[config.mk]
export PLATFORM = ihp-sg13g2
export DESIGN_NAME = act_skew_feeder
export DESIGN_NICKNAME = d
export VERILOG_FILES = /design/src/rtl/act_skew_feeder.sv
export SDC_FILE = /design/constraint.sdc
export NUM_CORES = 1
export LEC_CHECK = 0
export BUFFER_PORTS_ARGS = -buffer_cell sg13g2_buf_2
export CAP_MARGIN = 20
export CORE_MARGIN = 20
export CORE_UTILIZATION = 50
export CTS_CLUSTER_DIAMETER = 150
export DETAILED_ROUTE_END_ITERATION = 10
export PLACE_DENSITY = 0.69
export REMOVE_ABC_BUFFERS = 1
export SETUP_SLACK_MARGIN = 0.5
export SYNTH_ARGS = -nofsm -noshare
export SYNTH_HDL_FRONTEND = slang
export SYNTH_SLANG_ARGS = --single-unit
export TNS_END_PERCENT = 50
[constraint.sdc]
create_clock -name clk -period 1.21 [get_ports clk]
set_input_delay 0.242 -clock clk [delete_from_list [all_inputs] [get_ports clk]]
set_output_delay 0.242 -clock clk [all_outputs]
set_load 0.005 [all_outputs]
[src/rtl/act_skew_feeder.sv]
// act_skew_feeder: skews activation beats row-by-row into a systolic array; optional stall counter via ACT_SKEW_STALL_CNT_EN
module act_skew_feeder #(
    parameter int ARRAY_ROW  = 12,
    parameter int DATA_WIDTH = 8
) (
    input  logic                            clk,
    input  logic                            rst,
    input  logic                            s_valid,
    output logic                            s_ready,
    input  logic [ARRAY_ROW*DATA_WIDTH-1:0] s_act_vec,
    input  logic                            s_last,
    output logic [ARRAY_ROW*DATA_WIDTH-1:0] out_act_vec,
    output logic                            out_en_compute,
    output logic                            busy,
    output logic                            done
`ifdef ACT_SKEW_STALL_CNT_EN
    ,
    output logic [15:0]                     stall_cnt
`endif
);
    localparam logic [1:0] IDLE   = 2'd0;
    localparam logic [1:0] STREAM = 2'd1;
    localparam logic [1:0] DRAIN  = 2'd2;
    localparam logic [1:0] DONE   = 2'd3;
    localparam int CW = ARRAY_ROW > 2 ? $clog2(ARRAY_ROW) : 1;
    localparam logic [CW-1:0] CNT_LAST = CW'(ARRAY_ROW > 1 ? ARRAY_ROW - 2 : 0);
    logic [1:0]    state_q, state_d;
    logic [CW-1:0] cnt_q, cnt_d;
    logic          en_q;
    logic          accept, advance;
    assign s_ready        = (state_q == IDLE) || (state_q == STREAM);
    assign accept         = s_valid && s_ready;
    assign advance        = accept || (state_q == DRAIN);
    assign busy           = state_q != IDLE;
    assign done           = state_q == DONE;
    assign out_en_compute = en_q;
    // next state: last beat starts the drain, drain runs ARRAY_ROW-1 advances
    always_comb begin
        state_d = state_q;
        cnt_d   = cnt_q;
        case (state_q)
            IDLE, STREAM: begin
                if (accept) begin
                    state_d = s_last ? (ARRAY_ROW == 1 ? DONE : DRAIN) : STREAM;
                    cnt_d   = '0;
                end
            end
            DRAIN: begin
                cnt_d   = cnt_q + 1'b1;
                state_d = (cnt_q == CNT_LAST) ? DONE : DRAIN;
            end
            default: state_d = IDLE;
        endcase
    end
    // state, drain counter and the enable that travels alongside the data
    always_ff @(posedge clk) begin
        if (rst) begin
            state_q <= IDLE;
            cnt_q   <= '0;
            en_q    <= 1'b0;
        end else begin
            state_q <= state_d;
            cnt_q   <= cnt_d;
            en_q    <= advance;
        end
    end
    for (genvar r = 0; r < ARRAY_ROW; r++) begin : g_row
        logic [DATA_WIDTH-1:0] line_q [r+1];
        logic [DATA_WIDTH-1:0] din_d;
        assign din_d = accept ? s_act_vec[r*DATA_WIDTH +: DATA_WIDTH] : '0;
        assign out_act_vec[r*DATA_WIDTH +: DATA_WIDTH] = line_q[r];
        // row r delay line of r+1 stages; flushed in DONE so idle output is zero
        always_ff @(posedge clk) begin
            if (rst || state_q == DONE) begin
                for (int k = 0; k <= r; k++) line_q[k] <= '0;
            end else if (advance) begin
                line_q[0] <= din_d;
                for (int k = 1; k <= r; k++) line_q[k] <= line_q[k-1];
            end
        end
    end
`ifdef ACT_SKEW_STALL_CNT_EN
    logic [15:0] stall_q;
    assign stall_cnt = stall_q;
    // saturating count of upstream bubbles within one sequence
    always_ff @(posedge clk) begin
        if (rst || (state_q == IDLE && accept))
            stall_q <= '0;
        else if (state_q == STREAM && !s_valid && stall_q != 16'hFFFF)
            stall_q <= stall_q + 16'd1;
    end
`endif
endmodule
==> flow_metrics.tcl, run 1 <==
set metrics [dict create \
    insertion_delay_ns 0.35 \
    synthToLayoutAreaGrowth_pct 31.14 \
    ys_ff_latch 631 \
    grtUsageTotal_pct 7.224 \
    taps 0 \
    drtPass1Iterations 5 \
    cap_viol_max_count 0 \
    min_period_ns 1.254 \
    tightest_slew_ns 0.1638 \
    via_per_inst 4.527 \
    grt_pass1_wl_um 110000 \
    grt_max_degree 17 \
    holdCritStartpoint "s_act_vec[87]" \
    regArea_sq_um 30910 \
    path_max_fanout 8 \
    r2r-end "g_row[8].line_q[0][17]" \
    hold_slack_ns 0.08331 \
    fanout_violations 1 \
    drive_gt1_share_pct 16.27 \
    skew_ns 0.03246 \
    route.metal3.wl_um 32160 \
    vias 17470 \
    holdPathEnd "g_row[10].line_q[0][7]" \
    overflow 0 \
    fin_ws_ns -0.04430 \
    drcViolationCount 0 \
    ys_types 25 \
    fin_tns_setup_ns -0.8294 \
    num_io_pins 200 \
    period_share_pct 103.7 \
    vdd_ir_drop_max_mv 24.89 \
    synth.avg_cell_area_sq_um 17.78 \
    synth_comb_area_leader "buffers and inverters" \
    ff2ff_setup_slack_ns -0.04 \
    ys_warn_count 2 \
    setup.worst_path.class "flip-flop to flip-flop" \
    synth_top_area_cell "dfrbpq_1" \
    dp_hpwl_um 51070 \
    p_per_area_nw_per_um2 763.6 \
    synthTopCellsByArea "dfrbpq_1 63%, o21ai_1 12%, nand2_1 9.3%" \
    slew_violations 0 \
    synthesis.instances 2746 \
    clock_sinks 631 \
    cts_tree "built" \
    rr_worst_depth 8 \
    post-route-util_pct 67.01 \
    die_w_um 352.5 \
    status "complete, but fails checks" \
    multiInputGateArea_sq_um 10880 \
    final_common_cell "tiehi" \
    setup_viol 60 \
    ant_nets 0 \
    synth-simple-area-share_pct 9.713 \
    nets 3959 \
    cp.required_ns 1.40 \
    hp-class "input pin to flip-flop" \
    die_h_um 352.5 \
    startpoint_type "flip-flop" \
    synth_area_sq_um 48810 \
    coreArea_sq_um 95530 \
    violations "fanout limit, setup timing" \
    wl_metal4_um 663 \
    worstReg2RegStart "state_q[1]" \
    power_leakage_uw 2.461 \
    portBuffers 199 \
    gp_congestion 0.5377 \
    clock_path_buffers 3 \
    htree_levels 4 \
    diodes 0 \
    die-area_sq_um 124200 \
    synth_top_area_share_pct 63.33 \
    rsz0062_at_grt "yes" \
    final_cell_mix "631 x tiehi, 630 x dfrbpq_1, 629 x inv_1" \
    fillers 4453 \
    min_path_cells 3 \
    cts_root_buf "buf_16" \
    slew_headroom_pct 93.47 \
    end_kind "flip-flop" \
    postRouteWirelength_um 71100 \
    floorplan.initialDensity_pct 51.10 \
    ys_seq_area_share_pct 63.33 \
    hold_viol 0 \
    synth_xor_area_share_pct 0 \
    arrival_ns 1.44 \
    muxShareOfSynthArea_pct 0.07434 \
    numCtsBuffers 96 \
    max_freq_mhz 797.3 \
    drt-initial-drc-count 499 \
    clk_pin_slew_worst_paths_ns 0.02 \
    antenna_found_initial 0 \
    wire_per_inst_um 18.42 \
    synth_compound_area_share_pct 11.78 \
    core.rowCount 81 \
    grt_pass1_vias 18140 \
    drt-metal2-wl_um 38270 \
]
-- cell type report --
type | instances | area share (%)
tie cells | 631 | 7.154
flip-flops and latches | 631 | 48.29
clock inverters | 1 | 0.008503
multi-input cells | 1280 | 17.00
clock buffers | 97 | 6.874
inverters | 630 | 5.363
repair buffers | 589 | 15.31
-- repair_timing --
item / 4_1_cts / 5_1_grt
pin swaps: 9 / 27
hold buffers: 0 / 79
resized for setup: 124 / 233
hold endpoints to repair: 0 / 79
endpoints found under the setup margin: 731 / 731
setup buffers: 9 / 31
-- where the power goes --
part           internal (uW)  switching, uW
clock                  11600           5850
sequential             28700            114
combinational           1380           1190
total                  41700           7150
-- state kept, by name, summed over array words and instances, names as in the netlist --
| register | count |
|---|---|
| g_row.line_q | 624 |
| cnt_q | 4 |
| state_q | 2 |
| out_en_compute | 1 |
-- worst max path at each step --
stage,from,to,slack (ns),depth (start not counted)
floorplan,state_q[1],g_row[10].line_q[10][0],-17.67,3
global route,state_q[1],g_row[6].line_q[5][3],-0.24,8
CTS,state_q[1],g_row[6].line_q[5][3],0.05,7
detailed placement,s_valid,g_row[1].line_q[0][13],-0.22,8
global placement,rst,g_row[5].line_q[0][33],-0.13,7
finish,state_q[1],g_row[8].line_q[0][17],-0.04,8
-- routing by layer --
layer	part of all wire (%)	up-vias	GRT usage, %
Metal5	0.0014	-	0
Metal2	54	6961	16.46
Metal3	45	104	12.74
Metal1	-	10400	-
Metal4	0.93	2	0
-- worst max-delay path, stage by stage (launching register included) --
cell	delay, ns
dfrbpq_2	0.20
nand2b_2	0.12
a21o_1	0.14
buf_8	0.11
buf_1	0.11
buf_8	0.11
buf_4	0.09
buf_2	0.10
o21ai_1	0.10
-- through the flow --
stage	instances	total power (uW)	area (sq um)	setup WS, ns
after global placement	3640	30710	54790	-0.1263
final	3859	48880	64010	-0.04430
after global routing	3859	50190	64010	-0.2353
after detailed placement	3642	30740	54800	-0.2222
after floorplan	3172	29780	49450	-17.67
after CTS	3749	48540	60250	0.04982
-- cell families after synthesis --
family                 after synthesis
multiplexers                         2
AND/OR/NAND/NOR                    646
AO/OA/AOI/OAI                      632
buffers and inverters              834
flip-flops                         631
other                                1
-- Yosys cell counts --
library cell and instances:
o21ai_1 626, inv_1 629, nand3b_1 1, mux2_1 2
inv_2 1, or3_1 1, nand2b_2 2, buf_2 7
nor2_1 3, buf_1 58, tiehi 1, a21oi_1 3
dfrbpq_1 631, and2_1 2, nor3_1 2, nand4_1 2
a221oi_1 2, buf_4 60, nand3_1 2, nand2_1 626
nand2b_1 2, buf_8 46, buf_16 33, nor2b_1 3
a21o_1 1
(Power assumes the default switching activity.)
==> inputs of run 2 (changes only) <==
Settings changed: GPL_ROUTABILITY_DRIVEN set to 0, RECOVER_POWER set to 100.
==> run 2 against run 1 <==
Via count decreased by 0.27%. First-iteration DRC count is 3.6% higher. Combinational power about the same. Sequential share of layout area grew 0.11 points. Worst setup slack got worse by 0.012 ns. Wire length hardly changed. The flow still finishes with violations (fanout limit, setup timing). Core utilization is 0.15 points lower. Final area fell by 0.22%. Hold slack gained 0.0011 ns.
==> flow_metrics.tcl, run 2 (synthesis gave the netlist of run 1 again) <==
set metrics [dict create \
    status "complete, but fails checks" \
    violations "fanout limit, setup timing" \
    cts_tree "built" \
    crit_family "buffers and inverters" \
    p_per_area_nw_per_um2 765.2 \
    crit_path_top_delay_cell "dfrbpq_2" \
    arrival_ns 1.45 \
    drt-initial-drc-count 517 \
    multiInputGateArea_sq_um 10880 \
    regMostFlops "g_row.line_q" \
    die_h_um 352.5 \
    hp-class "input pin to flip-flop" \
    floorplan.initialDensity_pct 51.10 \
    reg_top3 "g_row.line_q x624, cnt_q x4, state_q x2" \
    setup.worst_path.class "flip-flop to flip-flop" \
    holdPathEnd "g_row[10].line_q[0][7]" \
    cp.required_ns 1.40 \
    nets 3959 \
    coreArea_sq_um 95530 \
    htree_levels 4 \
    rsz0062_at_grt "yes" \
    synthToLayoutAreaGrowth_pct 30.85 \
    hold_viol 0 \
    grt_max_degree 17 \
    fin_ws_ns -0.05612 \
    cap_viol_max_count 0 \
    slew_violations 0 \
    ff2ff_setup_slack_ns -0.06 \
    period_share_pct 104.6 \
    design_area_sq_um 63870 \
    rr_worst_depth 8 \
    tightest_slew_ns 0.1640 \
    slew_headroom_pct 93.46 \
    final_cell_mix "631 x tiehi, 630 x dfrbpq_1, 629 x inv_1" \
    grt_pass1_vias 18140 \
    worstReg2RegStart "state_q[1]" \
    wire_per_inst_um 18.42 \
    die_w_um 352.5 \
    drtPass1Iterations 4 \
    numCtsBuffers 96 \
    drive_gt1_share_pct 15.19 \
    vias 17420 \
    diodes 0 \
    die-area_sq_um 124200 \
    dp_hpwl_um 51070 \
    fin_tns_setup_ns -1.723 \
    fin_cells 3859 \
    grtUsageTotal_pct 7.224 \
    core.rowCount 81 \
    overflow 0 \
    cp.depth 8 \
    largest_register_ffs 624 \
    path_max_fanout 8 \
    crit_chain "nand2b_2 > a21o_1 > buf_8 > buf_1 > buf_8 > buf_4 > buf_2 > o21ai_1" \
    holdCritStartpoint "s_act_vec[87]" \
    final_common_cell "tiehi" \
    ant_nets 0 \
    skew_ns 0.03220 \
    antenna_found_initial 0 \
    power_leakage_uw 2.463 \
    crit_buf_inv 5 \
    dp_slack_ns -0.2222 \
    regArea_sq_um 30910 \
    placed_cell_area_sq_um 54800 \
    min_path_cells 3 \
    drcViolationCount 0 \
    portBuffers 199 \
    fillers 4476 \
    startpoint_type "flip-flop" \
    postRouteWirelength_um 71100 \
    r2r-end "g_row[8].line_q[0][17]" \
    fanout_violations 1 \
    num_io_pins 200 \
    taps 0 \
    clk_pin_slew_worst_paths_ns 0.02 \
    grt_pass1_wl_um 110000 \
    insertion_delay_ns 0.35 \
    min_period_ns 1.266 \
    max_freq_mhz 789.8 \
    setup_viol 76 \
    clock_sinks 631 \
    end_kind "flip-flop" \
    vdd_ir_drop_max_mv 24.89 \
    via_per_inst 4.514 \
    cts_root_buf "buf_16" \
    critPathMostFrequentCell "buf_8" \
    clock_path_buffers 3 \
    dp.cells 3642 \
    slowest_delay_ns 0.21 \
]
[run 2: cell types whose count changed in the layout (fill, tap and decap cells not counted)]
cell    before  now
buf_8       80   78
buf_16     171  170
buf_2      241  203
buf_1       81  122
or3_2        1    0
or3_1        0    1
[run 2: stage by stage]
step	power (uW)	util, %	hold WS [ns]
2_1_floorplan	29780	-	0.2625
3_5_place_dp	30740	57.37	0.2752
3_3_place_gp	30710	57.35	0.2703
6_report	48870	66.86	0.08443
5_1_grt	50170	66.86	0.01015
4_1_cts	48540	63.07	0.001675
[run 2: layer usage]
metal	wire, um	track usage [%]
Metal5	2	0
Metal4	641	0
Metal2	38360	16.46
Metal3	32090	12.74
[run 2: worst reg2reg max path, stage by stage, from the launching register on]
cell and delay [ns]:
dfrbpq_2 0.21, nand2b_2 0.12, a21o_1 0.15, buf_8 0.11, buf_1 0.12, buf_8 0.11
buf_4 0.10, buf_2 0.10, o21ai_1 0.10
[run 2: worst max path at each step]
stage,start,end
after floorplan,state_q[1],g_row[10].line_q[10][0]
after global placement,rst,g_row[5].line_q[0][33]
after detailed placement,s_valid,g_row[1].line_q[0][13]
after CTS,state_q[1],g_row[6].line_q[5][3]
after global routing,state_q[1],g_row[6].line_q[5][3]
final,state_q[1],g_row[8].line_q[0][17]
[run 2: final cells by class]
type | count | area share [%]
clock buffers | 97 | 6.889
tie cells | 631 | 7.170
repair buffers | 589 | 15.13
flip-flops and latches | 631 | 48.40
multi-input cells | 1280 | 17.03
clock inverters | 1 | 0.008522
inverters | 630 | 5.375
[run 2: timing repair]
item	CTS	global route
endpoints found under the hold margin	0	79
hold buffers	0	79
endpoints found under the setup margin	731	731
setup buffers	9	31
pin swaps	9	27
gates resized for setup	124	233
[run 2: report_power, final]
part           total [uW]  switching, uW  internal (uW)
registers           28800            114          28700
clock network       17500           5860          11600
logic                2550           1180           1370
total               48900           7160          41700
==> inputs of run 3 (changes only) <==
Settings changed: ABC_AREA set to 1, BUFFER_PORTS_ARGS -buffer_cell sg13g2_buf_2 to unset, DONT_BUFFER_PORTS set to 1, PLACE_DENSITY 0.69 to 0.66.
==> run 3 against run 2 <==
Clock power hardly changed. Critical path type unchanged. Critical path depth grew 6. Via count up 1.4%. Flip-flop and latch count unchanged. Clock skew shrank 0.020 ns. Synthesized cell count rose by 0.22%. Register-to-register slack better by 0.02 ns. Wire length is 5.8% higher. Combinational power up 19%. Worst setup slack better by 0.022 ns. The run still ends with fanout limit, setup timing unresolved. Global-route usage rose by 0.14 points. Largest power group unchanged. Die area rose by 3.3%.
==> flow_metrics.tcl, run 3 <==
set metrics [dict create \
    status "complete, but fails checks" \
    violations "fanout limit, setup timing" \
    setup.worst_path.class "flip-flop to flip-flop" \
    dp_hpwl_um 51350 \
    final_common_cell "inv_1" \
    synth_top_area_share_pct 61.07 \
    switching_share_pct 15.06 \
    rr_worst_depth 14 \
    regMostFlops "g_row.line_q" \
    postRouteWirelength_um 75250 \
    overflow 0 \
    crit_chain "nand2_2 > inv_4 > nor2_2 > buf_1 > buf_1 > buf_1 > buf_1 > buf_1 > buf_2 > buf_2 > buf_1 > buf_1 > buf_1 > and2_1" \
    p_seq_share_pct 58.3 \
    arrival_ns 1.47 \
    p_per_area_nw_per_um2 746.6 \
    synth_top_area_cell "dfrbpq_1" \
    tightest_slew_ns 0.1736 \
    fanout_violations 1 \
    antenna_found_initial 0 \
    p_sw_uw 7465 \
    nets 3810 \
    drcViolationCount 0 \
    via_per_inst 4.762 \
    hold_viol 0 \
    diodes 0 \
    ys_warn_count 2 \
    synthToLayoutAreaGrowth_pct 31.14 \
    floorplan.initialDensity_pct 50.78 \
    power_leakage_uw 2.669 \
    wl_metal4_um 622 \
    clock_sinks 631 \
    synth_area_sq_um 50620 \
    ys_seq_area_share_pct 61.07 \
    drt-metal2-wl_um 42500 \
    max_freq_mhz 803.7 \
    slowest_delay_ns 0.20 \
    cts_tree "built" \
    dp.cells 3427 \
    startpoint_type "flip-flop" \
    path_max_fanout 4 \
    synthTopCellsByArea "dfrbpq_1 61%, o21ai_1 11%, nand2_2 7.8%" \
    reg_top3 "g_row.line_q x624, cnt_q x4, state_q x2" \
    numCtsBuffers 96 \
    route.metal3.wl_um 32110 \
    p_int_uw 42090 \
    clock_path_buffers 3 \
    grt_pass1_vias 18500 \
    drtPass1Iterations 4 \
    coreArea_sq_um 99690 \
    ys_ff_latch 631 \
    insertion_delay_ns 0.34 \
    comb_power_share_pct 6.1 \
    slew_headroom_pct 93.07 \
    synthTopCellsByCount "632 x inv_1, 631 x dfrbpq_1, 627 x o21ai_1" \
    post-route-util_pct 66.59 \
    fin_tns_setup_ns -0.03423 \
    min_period_ns 1.244 \
    synth.avg_cell_area_sq_um 18.39 \
    grt_max_degree 17 \
    htree_levels 4 \
    clkPwrFrac_pct 35.6 \
    final_cell_mix "633 x inv_1, 631 x tiehi, 630 x dfrbpq_1" \
    dp_slack_ns -0.1515 \
    portBuffers 0 \
    ant_nets 0 \
    power_uw 49560 \
    ff2ff_setup_slack_ns -0.03 \
    die_w_um 358.2 \
    clk_pin_slew_worst_paths_ns 0.02 \
    drive_gt1_share_pct 23.37 \
    period_share_pct 102.8 \
    drt-initial-drc-count 591 \
    die_h_um 358.2 \
    wire_per_inst_um 20.28 \
    cts_root_buf "buf_16" \
    largest_register_ffs 624 \
    min_path_cells 2 \
    die-area_sq_um 128300 \
    crit_path_top_delay_cell "dfrbpq_2" \
    cap_viol_max_count 0 \
    end_kind "flip-flop" \
    grt_pass1_wl_um 115900 \
    hp-class "input pin to flip-flop" \
    cp.required_ns 1.43 \
    synth_most_common_cell "inv_1" \
    synth-main-ff-cell "dfrbpq_1" \
    grtUsageTotal_pct 7.366 \
    taps 0 \
    setup_viol 1 \
    slew_violations 0 \
    synthesis.instances 2752 \
    rsz0062_at_grt "yes" \
    vias 17670 \
    skew_ns 0.01182 \
    core.rowCount 83 \
    num_io_pins 200 \
    critPathMostFrequentCell "buf_1" \
    fin_cells 3710 \
    ys_types 19 \
    vdd_ir_drop_max_mv 18.06 \
    fillers 4502 \
    fin_ws_ns -0.03423 \
]
## run 3: final timing paths
path | startpoint | endpoint
worst max-delay path | state_q[1] | state_q[1]
worst min-delay path | s_act_vec[80] | g_row[10].line_q[0][0]
worst max register to register | state_q[1] | state_q[1]
worst min register to register | g_row[11].line_q[10][6] | g_row[11].line_q[10][6]
## run 3: layout make-up
cell class	instances	area (sq um)	share of cell area, %
clock buffers	97	4400	6.628
clock inverters	1	5.443	0.008200
inverters	635	3469	5.226
multi-input cells	1283	12290	18.51
flip-flops and latches	631	30910	46.57
tie cells	631	4580	6.899
repair buffers	432	10730	16.16
## run 3: repair_timing
item | 4_1_cts | 5_1_grt
resized for setup | 258 | 343
hold buffers | 85 | 10
setup endpoints to repair | 730 | 731
hold endpoints to repair | 85 | 10
setup buffers | 35 | 55
pin swaps | 27 | 40
## run 3: kinds of logic after synthesis
family	share of synthesized area [%]
and+or+nand+nor	11.99
buffers and inverters	15.62
AOI/OAI and AO/OA	11.31
other	0.01434
DFF	61.07
## run 3: metal layers
layer   vias up  part of all wire (%)  global-route usage, %
Metal3      129                    43                  12.09
Metal2     7457                    56                  17.92
Metal1    10080                     -                      -
Metal5        -                 0.019                      0
Metal4        2                  0.83               0.006610
## run 3: worst max-delay path: cells and delay by family, from the launching register on
kind	cells	cell delay (ns)
simple gates	3	0.22
buf+inv	11	0.71
flops	1	0.20
## run 3: power by group through the flow
stage	sequential [uW]	clock, uW	combinational [uW]
2_1_floorplan	29000	0	908
3_3_place_gp	29100	0	1480
3_5_place_dp	29100	0	1510
4_1_cts	28900	18000	2260
5_1_grt	28900	18800	3250
6_report	28900	17700	3030
## run 3: metrics by stage
stage               hold WS (ns)  area [sq um]
floorplan                 0.2679         50750
global placement          0.2757         53790
detailed placement        0.2794         53800
CTS                    0.0004701         62380
global route            0.005822         66380
finish                   0.04620         66380
